Note: the PDK is modified. The flow below ran on ASAP7 with modified .lib files, in which the cells' delays, pin capacitances and power were randomly rescaled. The results are therefore not those of the original ASAP7. The other PDK files (.lef, .gds, wire RC) are unchanged.

[src/rtl/stepper_seq_gen.sv]
// rtl/stepper_seq_gen.sv - parametrised stepper phase sequencer with rate divider and position counter
// Half/full/wave stepping over 2*PHASES half-step indices; registered coil drive and tick.
module stepper_seq_gen #(
    parameter int PHASES = 4,
    parameter int DIV_W  = 16,
    parameter int POS_W  = 16
) (
    input  logic                    clk,
    input  logic                    rst_n,
    input  logic                    en_i,
    input  logic                    dir_i,
    input  logic [1:0]              mode_i,
    input  logic [DIV_W-1:0]        div_i,
    input  logic                    step_req_i,
    input  logic                    release_i,
    output logic [PHASES-1:0]       coils_o,
    output logic                    step_tick_o,
    output logic signed [POS_W-1:0] position_o
);

    localparam int NIDX  = 2 * PHASES;
    localparam int IDX_W = $clog2(NIDX);
    localparam logic [IDX_W:0]    NIDX_L  = (IDX_W+1)'(NIDX);
    localparam logic [PHASES-1:0] COIL0_B = {1'b1, {(PHASES-1){1'b0}}};

    localparam logic [1:0] MODE_FULL = 2'b01;
    localparam logic [1:0] MODE_WAVE = 2'b10;

    // Coil c drives bit PHASES-1-c, so shifting the MSB right by c selects coil c.
    function automatic logic [PHASES-1:0] decode(input logic [IDX_W-1:0] k);
        int lo;
        int hi;
        lo = int'(k) / 2;
        hi = (lo + 1) % PHASES;
        decode = COIL0_B >> lo;
        if (k[0]) begin
            decode = decode | (COIL0_B >> hi);
        end
    endfunction

    logic [DIV_W-1:0]  cnt_q,   cnt_d;
    logic [IDX_W-1:0]  idx_q,   idx_d;
    logic [POS_W-1:0]  pos_q,   pos_d;
    logic [PHASES-1:0] coils_q, coils_d;
    logic              tick_q,  tick_d;

    logic              step;
    logic [1:0]        delta;
    logic [IDX_W:0]    idx_ext;
    logic [IDX_W:0]    delta_ext;
    logic [IDX_W:0]    sum;

    always_comb begin
        step      = 1'b0;
        delta     = 2'd1;
        cnt_d     = '0;
        idx_d     = idx_q;
        pos_d     = pos_q;
        tick_d    = 1'b0;
        sum       = '0;
        idx_ext   = {1'b0, idx_q};

        // Prescaler: a lowered div below the running count fires on the next edge.
        if (en_i) begin
            step  = (cnt_q >= div_i);
            cnt_d = step ? '0 : cnt_q + 1'b1;
        end else begin
            step  = step_req_i;
        end

        // Full realigns onto two-coil (odd) indices, wave onto one-coil (even) indices.
        if (mode_i == MODE_FULL) begin
            delta = idx_q[0] ? 2'd2 : 2'd1;
        end else if (mode_i == MODE_WAVE) begin
            delta = idx_q[0] ? 2'd1 : 2'd2;
        end
        delta_ext = (IDX_W+1)'(delta);

        if (idx_ext >= NIDX_L) begin
            idx_d = '0;
        end else if (step) begin
            tick_d = 1'b1;
            if (dir_i) begin
                sum   = idx_ext + NIDX_L - delta_ext;
                pos_d = pos_q - POS_W'(delta);
            end else begin
                sum   = idx_ext + delta_ext;
                pos_d = pos_q + POS_W'(delta);
            end
            if (sum >= NIDX_L) begin
                sum = sum - NIDX_L;
            end
            idx_d = sum[IDX_W-1:0];
        end

        // Coils follow idx_d every cycle; idx only moves on a step, so no glitches.
        coils_d = release_i ? '0 : decode(idx_d);
    end

    always_ff @(posedge clk or negedge rst_n) begin
        if (!rst_n) begin
            cnt_q   <= '0;
            idx_q   <= '0;
            pos_q   <= '0;
            coils_q <= COIL0_B;
            tick_q  <= 1'b0;
        end else begin
            cnt_q   <= cnt_d;
            idx_q   <= idx_d;
            pos_q   <= pos_d;
            coils_q <= coils_d;
            tick_q  <= tick_d;
        end
    end

    assign coils_o     = coils_q;
    assign step_tick_o = tick_q;
    assign position_o  = pos_q;

endmodule

[config.mk]
export PLATFORM = asap7
export DESIGN_NAME = stepper_seq_gen
export DESIGN_NICKNAME = d
export VERILOG_FILES = /design/src/rtl/stepper_seq_gen.sv
export SDC_FILE = /design/constraint.sdc
export NUM_CORES = 1
export LEC_CHECK = 0
export BUFFER_PORTS_ARGS = -buffer_cell BUFx2_ASAP7_75t_R
export CORE_MARGIN = 1
export CORE_UTILIZATION = 59
export CORNER = WC
export DETAILED_ROUTE_END_ITERATION = 16
export PLACE_DENSITY = 0.82
export SKIP_CTS_REPAIR_TIMING = 1
export SYNTH_ARGS = -nofsm -noshare
export SYNTH_HDL_FRONTEND = slang
export SYNTH_SLANG_ARGS = --single-unit
export WC_NLDM_LIB_FILES = /design/modified/asap7sc7p5t_AO_RVT_SS_nldm_211120.lib /design/modified/asap7sc7p5t_INVBUF_RVT_SS_nldm_220122.lib /design/modified/asap7sc7p5t_OA_RVT_SS_nldm_211120.lib /design/modified/asap7sc7p5t_SIMPLE_RVT_SS_nldm_211120.lib /design/modified/asap7sc7p5t_SEQ_RVT_SS_nldm_220123.lib
[constraint.sdc]
# times in ps, capacitances in fF
create_clock -name clk -period 910 [get_ports clk]
set_clock_uncertainty 15 [all_clocks]
set_input_delay 45.5 -clock clk [delete_from_list [all_inputs] [get_ports clk]]
set_output_delay 45.5 -clock clk [all_outputs]
set_load 2 [all_outputs]
[asap7_excerpts/config.mk]
# Some lines of asap7/config.mk
# A value set with ?= is a default, which the design's own settings replace.
export DONT_USE_CELLS          = *x1p*_ASAP7* *xp*_ASAP7*
export DONT_USE_CELLS          += SDF* ICG*
export PLACE_DENSITY ?= 0.60
export MIN_ROUTING_LAYER       ?= M2
export MIN_CLK_ROUTING_LAYER   ?= M4
export MAX_ROUTING_LAYER       ?= M7
[asap7_excerpts/tech.lef]
# Some lines of asap7/lef/asap7_tech_1x_201209.lef
LAYER M1
  TYPE ROUTING ;
  DIRECTION VERTICAL ;
  PITCH 0.036 ;
  WIDTH 0.018 ;
END M1
LAYER M2
  TYPE ROUTING ;
  DIRECTION HORIZONTAL ;
  WIDTH 0.018 ;
  PITCH 0.045 0.036 ;
END M2
LAYER M3
  TYPE ROUTING ;
  DIRECTION VERTICAL ;
  PITCH 0.036 ;
  WIDTH 0.018 ;
END M3
LAYER M4
  TYPE ROUTING ;
  DIRECTION HORIZONTAL ;
  PITCH 0.048 ;
  WIDTH 0.024 ;
END M4
LAYER M5
  TYPE ROUTING ;
  DIRECTION VERTICAL ;
  PITCH 0.048 ;
  WIDTH 0.024 ;
END M5
LAYER M6
  TYPE ROUTING ;
  DIRECTION HORIZONTAL ;
  PITCH 0.064 ;
  WIDTH 0.032 ;
END M6
LAYER M7
  TYPE ROUTING ;
  DIRECTION VERTICAL ;
  PITCH 0.064 ;
  WIDTH 0.032 ;
  TYPE ROUTING ;
  DIRECTION VERTICAL ;
END M7
# Some lines of asap7/lef/asap7sc7p5t_28_R_1x_220121a.lef
SITE asap7sc7p5t
  CLASS CORE ;
  SIZE 0.054 BY 0.270 ;
END asap7sc7p5t
[asap7_excerpts/setRC.tcl]
# Some lines of asap7/setRC.tcl
# Resistance in kohm and capacitance in fF, per um of wire. Final timing uses extracted values instead.
set_layer_rc -layer M2 -resistance 4.62311E-02 -capacitance 1.84542E-01
set_layer_rc -layer M3 -resistance 3.63251E-02 -capacitance 1.53955E-01
set_layer_rc -layer M4 -resistance 2.03083E-02 -capacitance 1.89434E-01
set_layer_rc -layer M5 -resistance 1.93005E-02 -capacitance 1.71593E-01
set_layer_rc -layer M6 -resistance 1.18619E-02 -capacitance 1.76146E-01
set_layer_rc -layer M7 -resistance 1.25311E-02 -capacitance 1.47030E-01
set_wire_rc -signal -resistance 3.23151E-02 -capacitance 1.73323E-01
set_wire_rc -clock -resistance 5.13971E-02 -capacitance 1.44549E-01
[asap7_excerpts/modified/cells.lib]
/* modified .lib: these are not the original PDK's values */
/* An excerpt, not the whole library; the values are the modified ones that the flow read. Cells:
   for some kinds of gate, the type with the most total area after synthesis of run 1. It also
   covers part of the worst setup path after synthesis of run 1. Delay tables are given for some
   arcs of that path, cut to the rows and columns near its slews and loads. Of an arc's conditions,
   only those that set its delay on the path are kept. The other tables are samples, cut to their
   first index points. Units and nominal conditions, the same in each file, are given once. Other
   cells, attributes and tables are omitted. */
/* /design/modified/asap7sc7p5t_AO_RVT_SS_nldm_211120.lib (modified) */
library (asap7sc7p5t_AO_RVT_SS_nldm_211120) {
  delay_model : table_lookup;
  capacitive_load_unit (1,ff);
  leakage_power_unit : "1pW";
  time_unit : "1ps";
  voltage_unit : "1V";
  nom_voltage : 0.63;
  lu_table_template (delay_template_7x7_x1) {
    variable_1 : input_net_transition;
    variable_2 : total_output_net_capacitance;
  }
  cell (AO21x1_ASAP7_75t_R) {
    area : 0.08748;
    leakage_power () {
      value : 2329.53;
    }
    pin (Y) {
      direction : output;
      function : "(A1 * A2) + (B)";
      timing () {
        related_pin : "A2";
        timing_sense : positive_unate;
        timing_type : combinational;
        cell_fall (delay_template_7x7_x1) {
          index_1 ("20, 40, 80");
          index_2 ("0.72, 1.44, 2.88");
          values ( \
            "55.5924, 63.3697, 76.8099", \
            "65.3687, 73.0431, 86.5183", \
            "78.7054, 86.9987, 101.011" \
          );
        }
      }
    }
    pin (A1) {
      direction : input;
      capacitance : 0.545376;
      rise_capacitance : 0.545376;
      fall_capacitance : 0.537484;
    }
    pin (A2) {
      direction : input;
      capacitance : 0.559947;
      rise_capacitance : 0.559695;
      fall_capacitance : 0.559947;
    }
    pin (B) {
      direction : input;
      capacitance : 0.560889;
      rise_capacitance : 0.556861;
      fall_capacitance : 0.560889;
    }
  }
}
/* /design/modified/asap7sc7p5t_INVBUF_RVT_SS_nldm_220122.lib (modified) */
library (asap7sc7p5t_INVBUF_RVT_SS_nldm_211120) {
  lu_table_template (delay_template_7x7_x1) {
    variable_1 : input_net_transition;
    variable_2 : total_output_net_capacitance;
  }
  cell (BUFx2_ASAP7_75t_R) {
    area : 0.0729;
    leakage_power () {
      value : 1716.17;
    }
    pin (Y) {
      direction : output;
      function : "A";
      timing () {
        related_pin : "A";
        timing_sense : positive_unate;
        timing_type : combinational;
        cell_rise (delay_template_7x7_x1) {
          index_1 ("10, 20, 40");
          index_2 ("2.88, 5.76");
          values ( \
            "43.9596, 57.2497", \
            "48.8869, 62.3275", \
            "58.3743, 71.8274" \
          );
        }
      }
    }
    pin (A) {
      direction : input;
      capacitance : 0.4052;
      rise_capacitance : 0.4052;
      fall_capacitance : 0.4051;
    }
  }
  cell (INVx1_ASAP7_75t_R) {
    area : 0.04374;
    leakage_power () {
      value : 636.442;
    }
    pin (Y) {
      direction : output;
      function : "!A";
      timing () {
        related_pin : "A";
        timing_sense : negative_unate;
        timing_type : combinational;
        cell_rise (delay_template_7x7_x1) {
          index_1 ("10, 20, 40");
          index_2 ("2.88, 5.76");
          values ( \
            "30.0586, 51.5977", \
            "34.2993, 55.813", \
            "43.1798, 64.7558" \
          );
        }
      }
    }
    pin (A) {
      direction : input;
      capacitance : 0.44565;
      rise_capacitance : 0.44565;
      fall_capacitance : 0.445146;
    }
  }
}
/* /design/modified/asap7sc7p5t_OA_RVT_SS_nldm_211120.lib (modified) */
library (asap7sc7p5t_OA_RVT_SS_nldm_211120) {
  lu_table_template (delay_template_7x7_x1) {
    variable_1 : input_net_transition;
    variable_2 : total_output_net_capacitance;
  }
  cell (OA211x2_ASAP7_75t_R) {
    area : 0.11664;
    pin (Y) {
      direction : output;
      function : "(A1 * B * C) + (A2 * B * C)";
      timing () {
        related_pin : "B";
        timing_sense : positive_unate;
        timing_type : combinational;
        when : "(A1 * A2 * C)";
        cell_fall (delay_template_7x7_x1) {
          index_1 ("20, 40");
          index_2 ("1.44, 2.88");
          values ( \
            "63.3287, 70.1736", \
            "71.0555, 77.8958" \
          );
        }
      }
    }
    pin (A1) {
      direction : input;
      capacitance : 0.479669;
      rise_capacitance : 0.477057;
      fall_capacitance : 0.479669;
    }
    pin (A2) {
      direction : input;
      capacitance : 0.510287;
      rise_capacitance : 0.510287;
      fall_capacitance : 0.50981;
    }
    pin (B) {
      direction : input;
      capacitance : 0.386839;
      rise_capacitance : 0.386839;
      fall_capacitance : 0.381531;
    }
    pin (C) {
      direction : input;
      capacitance : 0.397665;
      rise_capacitance : 0.397665;
      fall_capacitance : 0.390365;
    }
  }
  cell (OA21x2_ASAP7_75t_R) {
    area : 0.10206;
    leakage_power () {
      value : 2994.82;
    }
    pin (Y) {
      direction : output;
      function : "(A1 * B) + (A2 * B)";
    }
    pin (A1) {
      direction : input;
      capacitance : 0.543785;
      rise_capacitance : 0.538831;
      fall_capacitance : 0.543785;
    }
    pin (A2) {
      direction : input;
      capacitance : 0.575499;
      rise_capacitance : 0.575499;
      fall_capacitance : 0.574674;
    }
    pin (B) {
      direction : input;
      capacitance : 0.563504;
      rise_capacitance : 0.563504;
      fall_capacitance : 0.55708;
    }
  }
}
/* /design/modified/asap7sc7p5t_SIMPLE_RVT_SS_nldm_211120.lib (modified) */
library (asap7sc7p5t_SIMPLE_RVT_SS_nldm_211120) {
  lu_table_template (delay_template_7x7_x1) {
    variable_1 : input_net_transition;
    variable_2 : total_output_net_capacitance;
  }
  power_lut_template (power_template_7x7_x1) {
    variable_1 : input_transition_time;
    variable_2 : total_output_net_capacitance;
  }
  cell (AND3x1_ASAP7_75t_R) {
    area : 0.08748;
    leakage_power () {
      value : 1929.98;
    }
    pin (Y) {
      direction : output;
      function : "(A * B * C)";
      timing () {
        related_pin : "B";
        timing_sense : positive_unate;
        timing_type : combinational;
        cell_rise (delay_template_7x7_x1) {
          index_1 ("20, 40");
          index_2 ("0.72, 1.44");
          values ( \
            "36.2406, 41.939", \
            "40.8168, 46.4843" \
          );
        }
      }
      internal_power () {
        related_pin : "C";
        rise_power (power_template_7x7_x1) {
          index_1 ("5, 10");
          index_2 ("0.72, 1.44, 2.88");
          values ( \
            "0.0928866, 0.0963384, 0.0998875", \
            "0.0906699, 0.0940449, 0.0975905" \
          );
        }
      }
    }
    pin (A) {
      direction : input;
      capacitance : 0.619995;
      rise_capacitance : 0.618162;
      fall_capacitance : 0.619995;
    }
    pin (B) {
      direction : input;
      capacitance : 0.57758;
      rise_capacitance : 0.57758;
      fall_capacitance : 0.567242;
    }
    pin (C) {
      direction : input;
      capacitance : 0.576688;
      rise_capacitance : 0.576688;
      fall_capacitance : 0.564351;
    }
  }
  cell (FAx1_ASAP7_75t_R) {
    area : 0.20412;
    pin (CON) {
      direction : output;
      function : "(!A * !B) + (!A * !CI) + (!B * !CI)";
      timing () {
        related_pin : "B";
        timing_sense : negative_unate;
        timing_type : combinational;
        when : "(A * !CI)";
        cell_fall (delay_template_7x7_x1) {
          index_1 ("20, 40");
          index_2 ("2.88, 5.76");
          values ( \
            "49.8208, 76.9461", \
            "57.2096, 83.9899" \
          );
        }
      }
    }
    pin (SN) {
      direction : output;
      function : "(A * B * !CI) + (A * !B * CI) + (!A * B * CI) + (!A * !B * !CI)";
    }
    pin (A) {
      direction : input;
      capacitance : 1.39558;
      rise_capacitance : 1.39558;
      fall_capacitance : 1.39284;
    }
    pin (B) {
      direction : input;
      capacitance : 1.52701;
      rise_capacitance : 1.52616;
      fall_capacitance : 1.52701;
    }
    pin (CI) {
      direction : input;
      capacitance : 1.15876;
      rise_capacitance : 1.15494;
      fall_capacitance : 1.15876;
    }
  }
  cell (MAJx2_ASAP7_75t_R) {
    area : 0.13122;
    leakage_power () {
      value : 3094.25;
    }
    pin (Y) {
      direction : output;
      function : "(A * B) + (A * C) + (B * C)";
    }
    pin (A) {
      direction : input;
      capacitance : 0.46138;
      rise_capacitance : 0.461143;
      fall_capacitance : 0.46138;
    }
    pin (B) {
      direction : input;
      capacitance : 0.868371;
      rise_capacitance : 0.861399;
      fall_capacitance : 0.868371;
    }
    pin (C) {
      direction : input;
      capacitance : 0.732575;
      rise_capacitance : 0.732575;
      fall_capacitance : 0.731159;
    }
  }
  cell (NAND2x1_ASAP7_75t_R) {
    area : 0.08748;
    leakage_power () {
      value : 1121.89;
    }
    pin (Y) {
      direction : output;
      function : "(!A) + (!B)";
      timing () {
        related_pin : "B";
        timing_sense : negative_unate;
        timing_type : combinational;
        cell_rise (delay_template_7x7_x1) {
          index_1 ("10, 20, 40, 80");
          index_2 ("0.72, 1.44");
          values ( \
            "21.6397, 29.3156", \
            "27.1994, 34.5955", \
            "35.8135, 45.5509", \
            "47.6983, 60.9339" \
          );
        }
      }
    }
    pin (A) {
      direction : input;
      capacitance : 0.795413;
      rise_capacitance : 0.795413;
      fall_capacitance : 0.767481;
    }
    pin (B) {
      direction : input;
      capacitance : 0.795022;
      rise_capacitance : 0.794943;
      fall_capacitance : 0.795022;
    }
  }
  cell (NOR2x1_ASAP7_75t_R) {
    area : 0.08748;
    leakage_power () {
      value : 1744.76;
    }
    pin (Y) {
      direction : output;
      function : "(!A * !B)";
      timing () {
        related_pin : "A";
        timing_sense : negative_unate;
        timing_type : combinational;
        cell_rise (delay_template_7x7_x1) {
          index_1 ("5, 10");
          index_2 ("0.72, 1.44");
          values ( \
            "12.8291, 17.1072", \
            "14.3307, 18.6405" \
          );
        }
      }
    }
    pin (A) {
      direction : input;
      capacitance : 0.864989;
      rise_capacitance : 0.840045;
      fall_capacitance : 0.864989;
    }
    pin (B) {
      direction : input;
      capacitance : 0.879202;
      rise_capacitance : 0.879202;
      fall_capacitance : 0.877617;
    }
  }
  cell (OR3x1_ASAP7_75t_R) {
    area : 0.08748;
    leakage_power () {
      value : 1033.5;
    }
    pin (Y) {
      direction : output;
      function : "(A) + (B) + (C)";
    }
    pin (A) {
      direction : input;
      capacitance : 0.571146;
      rise_capacitance : 0.571146;
      fall_capacitance : 0.570377;
    }
    pin (B) {
      direction : input;
      capacitance : 0.531339;
      rise_capacitance : 0.524481;
      fall_capacitance : 0.531339;
    }
    pin (C) {
      direction : input;
      capacitance : 0.531881;
      rise_capacitance : 0.52259;
      fall_capacitance : 0.531881;
    }
  }
  cell (OR4x1_ASAP7_75t_R) {
    area : 0.10206;
    pin (Y) {
      direction : output;
      function : "(A) + (B) + (C) + (D)";
      timing () {
        related_pin : "D";
        timing_sense : positive_unate;
        timing_type : combinational;
        cell_fall (delay_template_7x7_x1) {
          index_1 ("80, 160, 320");
          index_2 ("0.72, 1.44");
          values ( \
            "67.0064, 73.2842", \
            "73.7191, 80.3153", \
            "83.7288, 90.7949" \
          );
        }
      }
    }
    pin (A) {
      direction : input;
      capacitance : 0.576148;
      rise_capacitance : 0.576148;
      fall_capacitance : 0.573217;
    }
    pin (B) {
      direction : input;
      capacitance : 0.530275;
      rise_capacitance : 0.52362;
      fall_capacitance : 0.530275;
    }
    pin (C) {
      direction : input;
      capacitance : 0.526087;
      rise_capacitance : 0.517865;
      fall_capacitance : 0.526087;
    }
    pin (D) {
      direction : input;
      capacitance : 0.545944;
      rise_capacitance : 0.535903;
      fall_capacitance : 0.545944;
    }
  }
  cell (TIEHIx1_ASAP7_75t_R) {
    area : 0.04374;
    leakage_power () {
      value : 1.44451;
    }
    pin (H) {
      direction : output;
      function : "1";
    }
  }
  cell (XNOR2x2_ASAP7_75t_R) {
    area : 0.16038;
    leakage_power () {
      value : 4690.34;
    }
    pin (Y) {
      direction : output;
      function : "(A * B) + (!A * !B)";
      timing () {
        related_pin : "B";
        timing_sense : negative_unate;
        timing_type : combinational;
        when : "!A";
        cell_rise (delay_template_7x7_x1) {
          index_1 ("40, 80, 160");
          index_2 ("1.44, 2.88");
          values ( \
            "47.1648, 51.8792", \
            "54.1912, 58.8923", \
            "63.6391, 68.3748" \
          );
        }
      }
      internal_power () {
        related_pin : "B";
        when : "!A";
        rise_power (power_template_7x7_x1) {
          index_1 ("5, 10");
          index_2 ("1.44, 2.88");
          values ( \
            "0.489609, 0.496595", \
            "0.485129, 0.491967" \
          );
        }
      }
    }
    pin (A) {
      direction : input;
      capacitance : 0.965344;
      rise_capacitance : 0.964473;
      fall_capacitance : 0.965344;
    }
    pin (B) {
      direction : input;
      capacitance : 0.918906;
      rise_capacitance : 0.918906;
      fall_capacitance : 0.827803;
    }
  }
}
/* /design/modified/asap7sc7p5t_SEQ_RVT_SS_nldm_220123.lib (modified) */
library (asap7sc7p5t_SEQ_RVT_SS_nldm_220123) {
  lu_table_template (delay_template_7x7) {
    variable_1 : input_net_transition;
    variable_2 : total_output_net_capacitance;
  }
  power_lut_template (passive_power_template_7x1) {
    variable_1 : input_transition_time;
  }
  cell (DFFASRHQNx1_ASAP7_75t_R) {
    area : 0.37908;
    leakage_power () {
      value : 3523.86;
    }
    pin (QN) {
      direction : output;
      function : "IQN";
      timing () {
        related_pin : "CLK";
        timing_sense : non_unate;
        timing_type : rising_edge;
        cell_fall (delay_template_7x7) {
          index_1 ("5, 10");
          index_2 ("0.72, 1.44");
          values ( \
            "115.697, 129.166", \
            "118.335, 131.834" \
          );
        }
      }
    }
    pin (CLK) {
      direction : input;
      capacitance : 0.464361;
      rise_capacitance : 0.464361;
      fall_capacitance : 0.463734;
      internal_power () {
        when : "(!D * !RESETN * !SETN * !QN)";
        rise_power (passive_power_template_7x1) {
          index_1 ("5, 10");
          values ( \
            "0.267458, 0.265477" \
          );
        }
      }
    }
    pin (D) {
      direction : input;
      capacitance : 0.564758;
      rise_capacitance : 0.564758;
      fall_capacitance : 0.558212;
    }
    pin (RESETN) {
      direction : input;
      capacitance : 0.753307;
      rise_capacitance : 0.753307;
      fall_capacitance : 0.750141;
    }
    pin (SETN) {
      direction : input;
      capacitance : 1.09826;
      rise_capacitance : 1.09826;
      fall_capacitance : 1.09771;
    }
    ff (IQN,IQNN) {
      clear : "!SETN";
      clocked_on : "CLK";
      next_state : "!D";
      preset : "!RESETN";
    }
  }
}
(results with the modified .lib)
# == Cells and area after synthesis of run 1, for the excerpt's cell types ==
# synth_cell_usage
lib_cell,count,area_um2
DFFASRHQNx1,40,15.163
XNOR2x2,22,3.528
AND3x1,29,2.537
AO21x1,20,1.750
NAND2x1,19,1.662
OA21x2,16,1.633
BUFx2,20,1.458
INVx1,32,1.400
OR3x1,16,1.400
OA211x2,11,1.283
OR4x1,9,0.919
NOR2x1,8,0.700
MAJx2,2,0.262
FAx1,1,0.204
TIEHIx1,1,0.044
types not in the excerpt (22),90,11.314
all cells,336,45.256

# == Cell delays on the worst setup path before layout of run 1 ==
# No wires, ideal clock.
# synth_launch
kind,register to register
launch_clk_at_ps,0.0
# synth_path_arcs
lib_cell,arc,edge_in_out,input_slew_ps,load_cap_fF,arc_delay_ps,t_out_ps
DFFASRHQNx1,CLK to QN,rise to fall,0.0,0.41,107.2,107.2
BUFx2,A to Y,fall to fall,44.3,3.94,67.8,175.0
INVx1,A to Y,fall to rise,38.1,3.30,45.5,220.4
OR3x1,A to Y,rise to rise,63.5,1.74,40.2,260.7
AND3x1,B to Y,rise to rise,29.9,0.41,36.0,296.7
BUFx2,A to Y,rise to rise,16.5,3.15,48.5,345.2
FAx1,B to CON,rise to fall,39.4,3.08,58.9,404.1
OR4x1,D to Y,fall to fall,87.1,1.12,71.1,475.2
AO21x1,A2 to Y,fall to fall,27.5,1.85,70.9,546.0
OR4x1,C to Y,fall to fall,46.3,2.03,72.2,618.2
OA211x2,B to Y,fall to fall,35.5,2.22,73.0,691.2
NAND2x1,B to Y,fall to rise,31.4,0.94,34.7,726.0
AOI21x1,A2 to Y,rise to fall,52.7,0.83,35.9,761.8
XNOR2x2,B to Y,fall to rise,60.7,0.56,47.9,809.8
# synth_capture
t_arrival_ps,809.8
t_required_ps,845.7
setup_slack_ps,35.9

(results with the modified .lib)
==> results of run 1 <==
metal layers:
| metal | vias up | routed length [µm] | track usage (%) |
|---|---|---|---|
| M2 | 1738 | 293 | 20.4 |
| M6 | 0 | 0 | 0 |
| M3 | 205 | 373 | 17.0 |
| M1 | 1290 | - | - |
| M4 | 26 | 91 | 2.47 |
| M7 | - | 0 | 0 |
| M5 | 0 | 26 | 2.31 |
worst min path at each step:
stage | start | endpoint | slack [ps]
2_1_floorplan | rst_n | coils_o[3] | -31
3_3_place_gp | rst_n | position_o[14] | 40
3_5_place_dp | rst_n | position_o[14] | 41
4_1_cts | rst_n | position_o[0] | -109
5_1_grt | release_i | coils_o[3] | -1
6_report | release_i | coils_o[3] | 4
logic make-up after synthesis:
| logic type | synth area share (%) |
|---|---|
| adder cells (fa/ha/maj) | 1.03 |
| buffers and inverters | 8.47 |
| flip-flops | 33.5 |
| XOR/XNOR | 8.51 |
| AND/OR/NAND/NOR | 25.9 |
| AO/OA/AOI/OAI | 22.5 |
| other | 0.0966 |
flip-flops by register name (all words and copies together), names as in the netlist:
signal,flops
position_o,16
cnt_q,16
step_tick_o,1
coils_o,4
idx_q,3
power by group:
| group | total [mW] | internal (mW) | switching, mW |
|---|---|---|---|
| Sequential | 0.0816 | 0.0628 | 0.0187 |
| Combinational | 0.0987 | 0.0559 | 0.0424 |
| Clock | 0.0204 | 0.00719 | 0.0132 |
| Total | 0.201 | 0.126 | 0.0744 |
placed cells by master, fill, tap and decap left out:
master,n
BUFx2,53
DFFASRHQNx1,40
TIEHIx1,40
INVx1,32
AND3x1,29
XNOR2x2,22
AO21x1,20
AND2x2,19
NAND2x1,19
OR3x1,16
OA21x2,16
AND4x1,14
BUFx3,12
OR2x2,11
OA211x2,11
OR4x1,9
NOR2x1,8
OA22x2,6
AOI21x1,5
AO211x2,4
OAI21x1,4
OR5x1,3
OA31x2,3
MAJx2,2
AO221x1,2
AOI22x1,2
INVx3,2
AOI221x1,2
XOR2x2,2
AOI211x1,2
AO31x2,2
OA222x2,1
AND5x1,1
FAx1,1
BUFx5,1
critical path, stage by stage (launching register included):
cell	delay (ps)
DFFASRHQNx1	180
AO221x1	99
OA211x2	51
AO211x2	78
AO221x1	99
AO21x1	127
INVx3	78
OA211x2	92
XNOR2x2	40
layout make-up:
type                       count  area, µm²
sequential                    40       15.2
tie                           40       1.75
clock buffer                   6      0.481
inverter                      33       1.47
clock inverter                 1     0.0729
tap                           64       1.87
timing repair buffer          60       4.55
multi-input combinational    236       26.2
fill                         434       23.5
metrics by stage:
step / instances / util [%] / area, µm² / total power [mW]
detailed placement: 466 / 67.2 / 50.5 / 0.181
global route: 480 / 68.7 / 51.6 / 0.209
finish: 480 / 68.7 / 51.6 / 0.201
CTS: 473 / 67.9 / 51.0 / 0.201
floorplan: 375 / - / 47.0 / 0.165
global placement: 466 / 67.2 / 50.5 / 0.180
==> results_dict.tcl, run 1 <==
set metrics [dict create \
    status "completed" \
    drcViolationCount 0 \
    port_buffers 44 \
    pre_cts_slack_ps 29.5 \
    grt_pass1_wl_mm 1.30 \
    grt_setup_unrepaired "false" \
    setup.worst_path.end "position_o[6]" \
    fin_ws_ps 14.6 \
    power_density_mw_per_mm2 3890 \
    period_share_pct 98.4 \
    cp_max_fo 16 \
    clk_path_buf_depth 2 \
    cts_tree "built" \
    yosys.cell_count.top_type "DFFASRHQNx1" \
    ys_seq_elements 40 \
    min_path_type "in -> reg" \
    clock_latency_ps 113 \
    whs_ps 4.28 \
    grt_start_max_net_pins 27 \
    post-dp-hpwl_um 595 \
    synth_top_area_share_pct 33.5 \
    yosys_warnings 1 \
    overflow 0 \
    fp-row-count 32 \
    start_util_pct 60.2 \
    avgSynthCellArea_um2 0.135 \
    ios 45 \
    max_slew_margin_pct 35.4 \
    drt-wirelength-per-cell_um 1.64 \
    synth_ff_type "DFFASRHQNx1" \
    async_flop_share_pct 100 \
    drtIter0Drc 78 \
    grt_pass1_vias 2973 \
    max_freq_ghz 1.12 \
    cp.arrival_ps 960 \
    min_period_ps 895 \
    ys_types 37 \
    synth_common_cells "40 x DFFASRHQNx1, 32 x INVx1, 29 x AND3x1, 22 x XNOR2x2" \
    routabilityCongestion 0.585 \
    timing.max_cap.violations 0 \
    cts-root-buf "BUFx2" \
    maxSlewViolCount 0 \
    crit_required_ps 974 \
    netlist_top_cells_area "DFFASRHQNx1 34%, XNOR2x2 7.8%, AND3x1 5.6%" \
    start_kind "flop" \
    grtUsageTotal_pct 8.61 \
    clk_pin_slew_ps 85 \
    crit_type "reg -> reg" \
    hold_viol 0 \
    reg2reg_depth 8 \
    fin_tns_setup_ps 0 \
    drt-vias-per-instance 6.79 \
    dieArea_um2 116 \
    core-area_um2 75.1 \
    antenna_left 0 \
    setup_violations 0 \
    die_height_um 10.8 \
    r2r_setup_slack_ps 15 \
    crit_start "cnt_q[2]" \
    rr_startpoint "cnt_q[2]" \
    tightest_slew_ps 207 \
    die_w_um 10.8 \
    htreeDepth 2 \
    p_leak_nw 555 \
    wirelength_um 785 \
    r2r_end "position_o[6]" \
    vias 3259 \
    netlist_instances 336 \
    drive_gt1_share_pct 40.1 \
    syn_to_final_growth_pct 14.0 \
    netlist_area_um2 45.3 \
    endpoint_kind "flop" \
    peakVddDrop_mv 1.11 \
    nets 441 \
    drt-pass1-iter-count 4 \
    hold_path_depth 4 \
    clock_sinks 40 \
    antenna_cells 0 \
    ys_seq_area_share_pct 33.5 \
    cts_buffers 5 \
    post-synth-top-area-cell "DFFASRHQNx1" \
]
Note: power is estimated with default switching activity, not from simulation.
==> run 2, diff against run 1 <==
ABC_AREA = 1   (was unset)
CORE_UTILIZATION = 60   (was 59)
PLACE_DENSITY = 0.83   (was 0.82)
(results with the modified .lib)
==> run 2 against run 1 <==
Net effect: synthesized cell count is 22% higher; count of clock-buffer cells in the layout is 1 higher; final area is 13% higher; fmax is 19% higher; total power is 37% higher; sequential share of layout area is 3.5 points lower; combinational power is 68% higher; register-to-register slack better by 140 ps; final cell count is 19% higher; sequential power is 12% lower; synthesized area is 13% higher.
==> results_dict.tcl, run 2 <==
set metrics [dict create \
    status "completed" \
    max_freq_ghz 1.33 \
    seq_area_um2 15.2 \
    dpl_cell_area_um2 56.3 \
    htreeDepth 2 \
    ios 45 \
    antenna_cells 0 \
    dieArea_um2 126 \
    cts_tree "built" \
    crit_type "reg -> reg" \
    yosys.cell_count.top_type "NOR2x1" \
    start_kind "flop" \
    setup_violations 0 \
    drt-vias-per-instance 5.92 \
    netlist_instances 410 \
    grtUsageTotal_pct 8.04 \
    netlist_top_cells_area "DFFASRHQNx1 30%, NOR2x1 13%, XOR2x2 6.3%" \
    crit_required_ps 977 \
    die_w_um 11.2 \
    min_path_type "in -> reg" \
    mostFrequentLayoutCells "74 x NOR2x1, 73 x INVx1, 61 x BUFx2, 40 x DFFASRHQNx1, 40 x TIEHIx1" \
    fin_tns_setup_ps 0 \
    fp-row-count 33 \
    routabilityCongestion 0.527 \
    ys_seq_elements 40 \
    die_height_um 11.2 \
    ys_types 32 \
    grt_pass1_vias 3234 \
    overflow 0 \
    clk_path_buf_depth 2 \
    synth_ff_type "DFFASRHQNx1" \
    period_share_pct 82.5 \
    port_buffers 44 \
    drtIter0Drc 49 \
    core-area_um2 81.8 \
    p_total_mw 0.275 \
    crit_start "idx_q[0]" \
    reg2reg_depth 13 \
    m2_length_um 303 \
    post-synth-top-area-cell "DFFASRHQNx1" \
    vias 3384 \
    post-dp-hpwl_um 636 \
    syn_to_final_growth_pct 14.7 \
    cp_max_fo 9 \
    nets 531 \
    avgSynthCellArea_um2 0.124 \
    multiInputGateArea_um2 30.3 \
    cp.arrival_ps 818 \
    cts-root-buf "BUFx2" \
    tightest_slew_ps 194 \
    cts_buffers 5 \
    grt_start_max_net_pins 30 \
    min_period_ps 751 \
    ys_seq_area_share_pct 29.7 \
    wl_m4_um 72 \
    maxSlewViolCount 0 \
    netlist_area_um2 51.0 \
    setup.worst_path.end "position_o[8]" \
    fin_ws_ps 159 \
    r2r_end "position_o[8]" \
    clock_latency_ps 113 \
    wirelength_um 796 \
    n_fill_cell 460 \
    pre_cts_slack_ps 179 \
    fin_area_um2 58.5 \
    grt_pass1_wl_mm 1.33 \
    antenna_left 0 \
    p_leak_nw 641 \
    drive_gt1_share_pct 33.6 \
    yosys_warnings 1 \
    r2r_setup_slack_ps 159 \
    drcViolationCount 0 \
    grt_setup_unrepaired "false" \
    async_flop_share_pct 100 \
    clock_sinks 40 \
    synth_common_cells "74 x NOR2x1, 73 x INVx1, 40 x DFFASRHQNx1, 29 x NAND2x1, 21 x OAI21x1" \
    endpoint_kind "flop" \
    power_density_mw_per_mm2 4690 \
    synth_top_area_share_pct 29.7 \
    max_slew_margin_pct 39.4 \
    drt-pass1-iter-count 2 \
    timing.max_cap.violations 0 \
    rr_startpoint "idx_q[0]" \
    hold_viol 0 \
    dr_wl_m3_um 395 \
    start_util_pct 62.4 \
    mostFrequentLayoutCell "NOR2x1" \
    drt-wirelength-per-cell_um 1.39 \
    peakVddDrop_mv 1.50 \
    clk_pin_slew_ps 82 \
]
-- run 2: cell types whose count changed in the layout (fill, tap and decap cells not counted), sizes merged, moves of 12 or more --
cell,before,now
AND4,14,0
INV,34,81
NAND2,19,31
NOR2,8,83
OAI21,4,21
OR3,16,4
XOR2,2,21
-- run 2: through the flow --
stage               util [%]  hold WS, ps  instances
floorplan                  -        -31.2        449
global placement        68.9         33.7        552
detailed placement      68.9         33.7        552
CTS                     70.4         -122        559
global route            71.6         15.5        572
finish                  71.6         18.8        572
-- run 2: how the worst min path moves through the flow --
| stage | from | cells past startpoint | to | slack, ps |
|---|---|---|---|---|
| 2_1_floorplan | rst_n | 0 | coils_o[3] | -31 |
| 3_3_place_gp | rst_n | 1 | idx_q[1] | 34 |
| 3_5_place_dp | rst_n | 1 | idx_q[0] | 34 |
| 4_1_cts | rst_n | 1 | idx_q[0] | -122 |
| 5_1_grt | dir_i | 7 | idx_q[1] | 15 |
| 6_report | mode_i[1] | 5 | idx_q[0] | 19 |
-- run 2: report_power, final --
part           internal, mW  switching (mW)
combinational        0.0928          0.0727
clock                0.0228          0.0136
sequential           0.0593          0.0126
total                 0.175          0.0990
-- run 2: logic make-up after synthesis --
| logic type | after synthesis | synth area share, % |
|---|---|---|
| flip-flops | 40 | 29.7 |
| AND/OR/NAND/NOR | 168 | 31.6 |
| buffers and inverters | 90 | 10.9 |
| XOR/XNOR | 41 | 13.0 |
| adder cells (fa/ha/maj) | 7 | 1.94 |
| AO/OA/AOI/OAI | 63 | 12.8 |
| other | 1 | 0.0857 |
-- run 2: cell type report --
| type | count | share of cell area, % |
|---|---|---|
| multi-input cells | 279 | 51.7 |
| clock buffers | 7 | 2.12 |
| repair buffers | 59 | 7.42 |
| flip-flops and latches | 40 | 25.9 |
| inverters | 81 | 6.55 |
| tie cells | 40 | 2.99 |
| well taps | 66 | 3.29 |
-- run 2: worst max-delay path, stage by stage, from the launching register on --
cell and delay [ps]:
DFFASRHQNx1 180, INVx1 30, OA21x2 74, NOR2x2 43
NOR2x2 25, FAx1 44, MAJx2 57, OA21x2 48
OAI21x1 35, NAND2x1 39, AND2x2 39, XNOR2x2 35
OA21x2 38, INVx1 15
-- run 2: per-layer routing --
layer	track usage (%)	part of all wire, %	vias up
M7	0	0	-
M6	0	0	0
M5	2.21	3.1	0
M4	2.13	9.0	26
M3	16.8	50	157
M2	18.0	38	1810
M1	-	-	1391
==> run 3, diff against run 2 <==
CORE_UTILIZATION = 54   (was 60)
PLACE_DENSITY = 0.79   (was 0.83)
clock period = 680 ps   (was 910 ps; I/O delays follow)
(results with the modified .lib)
==> run 3 against run 2 <==
Net effect: non-clock buffer count is 14 higher; highest routed layer unchanged; register-to-register slack worse by 140 ps; sequential share of layout area is 0.38 points lower; clock power fell by 15%; via count up 2.8%; flip-flop and latch count unchanged; critical endpoint unchanged; sequential power rose by 34%; count of clock-buffer cells in the layout is 1 lower; critical path depth stayed put; largest cell class unchanged; hold slack worse by 9.4 ps; global-route usage shrank 0.42 points; die area rose by 9.1%.
==> results_dict.tcl, run 3 (same netlist as run 2, synthesis figures left out) <==
set metrics [dict create \
    syn_to_final_growth_pct 16.4 \
    fp-row-count 35 \
    start_kind "flop" \
    drt-vias-per-instance 5.89 \
    drt-pass1-iter-count 4 \
    vias 3479 \
    worst-path-stages 13 \
    drive_gt1_share_pct 35.7 \
    core-area_um2 91.3 \
    crit_chain "INVx1 -> OA21x2 -> NOR2x2 -> NOR2x2 -> FAx1 -> MAJx2 -> OA21x2 -> OAI21x1 -> NAND2x1 -> AND2x2 -> XNOR2x2 -> OA21x2 -> INVx2" \
    peakVddDrop_mv 1.86 \
    mostFrequentLayoutCells "74 x NOR2x1, 72 x INVx1, 62 x BUFx2, 40 x DFFASRHQNx1, 40 x TIEHIx1" \
    p_leak_nw 648 \
    grt_start_max_net_pins 40 \
    p_sw_share_pct 37.6 \
    seqPwrFrac_pct 27.0 \
    endpoint_kind "flop" \
    p_int_mw 0.222 \
    mostFrequentLayoutCell "NOR2x1" \
    max_freq_ghz 1.51 \
    cp_top_family "flip-flops" \
    seq_area_um2 15.2 \
    dieArea_um2 137 \
    cts_tree "built" \
    maxSlewViolCount 0 \
    nets 545 \
    drtIter0Drc 79 \
    pre_cts_slack_ps 22.0 \
    max_stage_delay_ps 167 \
    r2r_setup_slack_ps 17 \
    grt_pass1_wl_mm 1.39 \
    p_comb_share_pct 64.2 \
    min-delay-start "release_i" \
    tightest_slew_ps 265 \
    hold_path_depth 5 \
    grt_pass1_vias 3388 \
    n_fill_cell 527 \
    timing.max_cap.violations 0 \
    status "completed" \
    setup_violations 0 \
    crit_required_ps 752 \
    clock_power_share_pct 8.8 \
    switching_power_mw 0.134 \
    fin_ws_ps 17.3 \
    clock_sinks 40 \
    cp_max_fo 4 \
    cp.arrival_ps 735 \
    clk_pin_slew_ps 82 \
    period_share_pct 97.5 \
    rr_startpoint "idx_q[0]" \
    routabilityCongestion 0.522 \
    min_path_type "in -> reg" \
    ios 45 \
    crit_type "reg -> reg" \
    hold_viol 0 \
    clk_path_buf_depth 2 \
    drcViolationCount 0 \
    whs_ps 9.38 \
    wirelength_um 826 \
    power_density_mw_per_mm2 6000 \
    antenna_cells 0 \
    final_core_util_pct 65.0 \
    multiInputGateArea_um2 30.3 \
    post-dp-hpwl_um 666 \
    clock_latency_ps 115 \
    path_buf_inv 2 \
    critPathMostFrequentCell "OA21x2" \
    hold_end "coils_o[1]" \
    drt-wirelength-per-cell_um 1.40 \
    grtUsageTotal_pct 7.62 \
    r2r_end "position_o[8]" \
    max_slew_margin_pct 17.2 \
    die_w_um 11.7 \
    port_buffers 44 \
    htreeDepth 2 \
    min_period_ps 663 \
    cts_buffers 5 \
    cts-root-buf "BUFx2" \
    reg2reg_depth 13 \
    overflow 0 \
    die_height_um 11.7 \
    antenna_left 0 \
    start_util_pct 55.9 \
    slowest_stage "DFFASRHQNx1" \
]
-- run 3: power groups by stage --
stage,registers [mW],clock network (mW),logic (mW)
after floorplan,0.0944,0,0.195
after global placement,0.0980,0,0.223
after detailed placement,0.0980,0,0.225
after CTS,0.0964,0.0320,0.226
after global routing,0.0979,0.0338,0.239
final,0.0963,0.0312,0.229
-- run 3: worst max path at each step --
stage / from / to / slack, ps
2_1_floorplan: idx_q[0] / position_o[8] / -17
3_3_place_gp: idx_q[0] / position_o[8] / 38
3_5_place_dp: idx_q[0] / position_o[8] / 22
4_1_cts: idx_q[0] / position_o[8] / 5
5_1_grt: idx_q[0] / position_o[8] / -1
6_report: idx_q[0] / position_o[8] / 17
-- run 3: per-layer routing --
| metal | global-route usage [%] | up-vias | share of wire, % | routed length (µm) |
|---|---|---|---|---|
| M1 | - | 1417 | - | - |
| M2 | 16.0 | 1903 | 37 | 305 |
| M7 | 0 | - | 0 | 0 |
| M5 | 2.10 | 0 | 3.0 | 25 |
| M3 | 16.8 | 131 | 53 | 439 |
| M4 | 1.97 | 28 | 6.7 | 55 |
| M6 | 0 | 0 | 0 | 0 |
-- run 3: cell type report --
cell class                      instances  share of cell area [%]
Sequential cell                        40                    25.5
Tie cell                               40                    2.95
Clock buffer                            6                   0.957
Clock inverter                          2                   0.245
Tap cell                               70                    3.44
Timing Repair Buffer                   73                    9.45
Inverter                               81                    6.48
Multi-Input combinational cell        279                    51.0
-- run 3: worst register-to-register path: stages (launching register included) --
cell         delay [ps]
DFFASRHQNx1         167
INVx1                28
OA21x2               52
NOR2x2               24
NOR2x2               20
FAx1                 38
MAJx2                54
OA21x2               45
OAI21x1              31
NAND2x1              36
AND2x2               39
XNOR2x2              35
OA21x2               40
INVx2                13
-- run 3: stage by stage --
stage | total power, mW | setup TNS, ps | instance area, µm² | instances
after floorplan | 0.290 | -18.4 | 52.8 | 449
after global placement | 0.321 | 0 | 57.3 | 565
after detailed placement | 0.323 | 0 | 57.3 | 565
after CTS | 0.354 | 0 | 58.0 | 573
after global routing | 0.370 | -1.37 | 59.4 | 591
final | 0.356 | 0 | 59.4 | 591
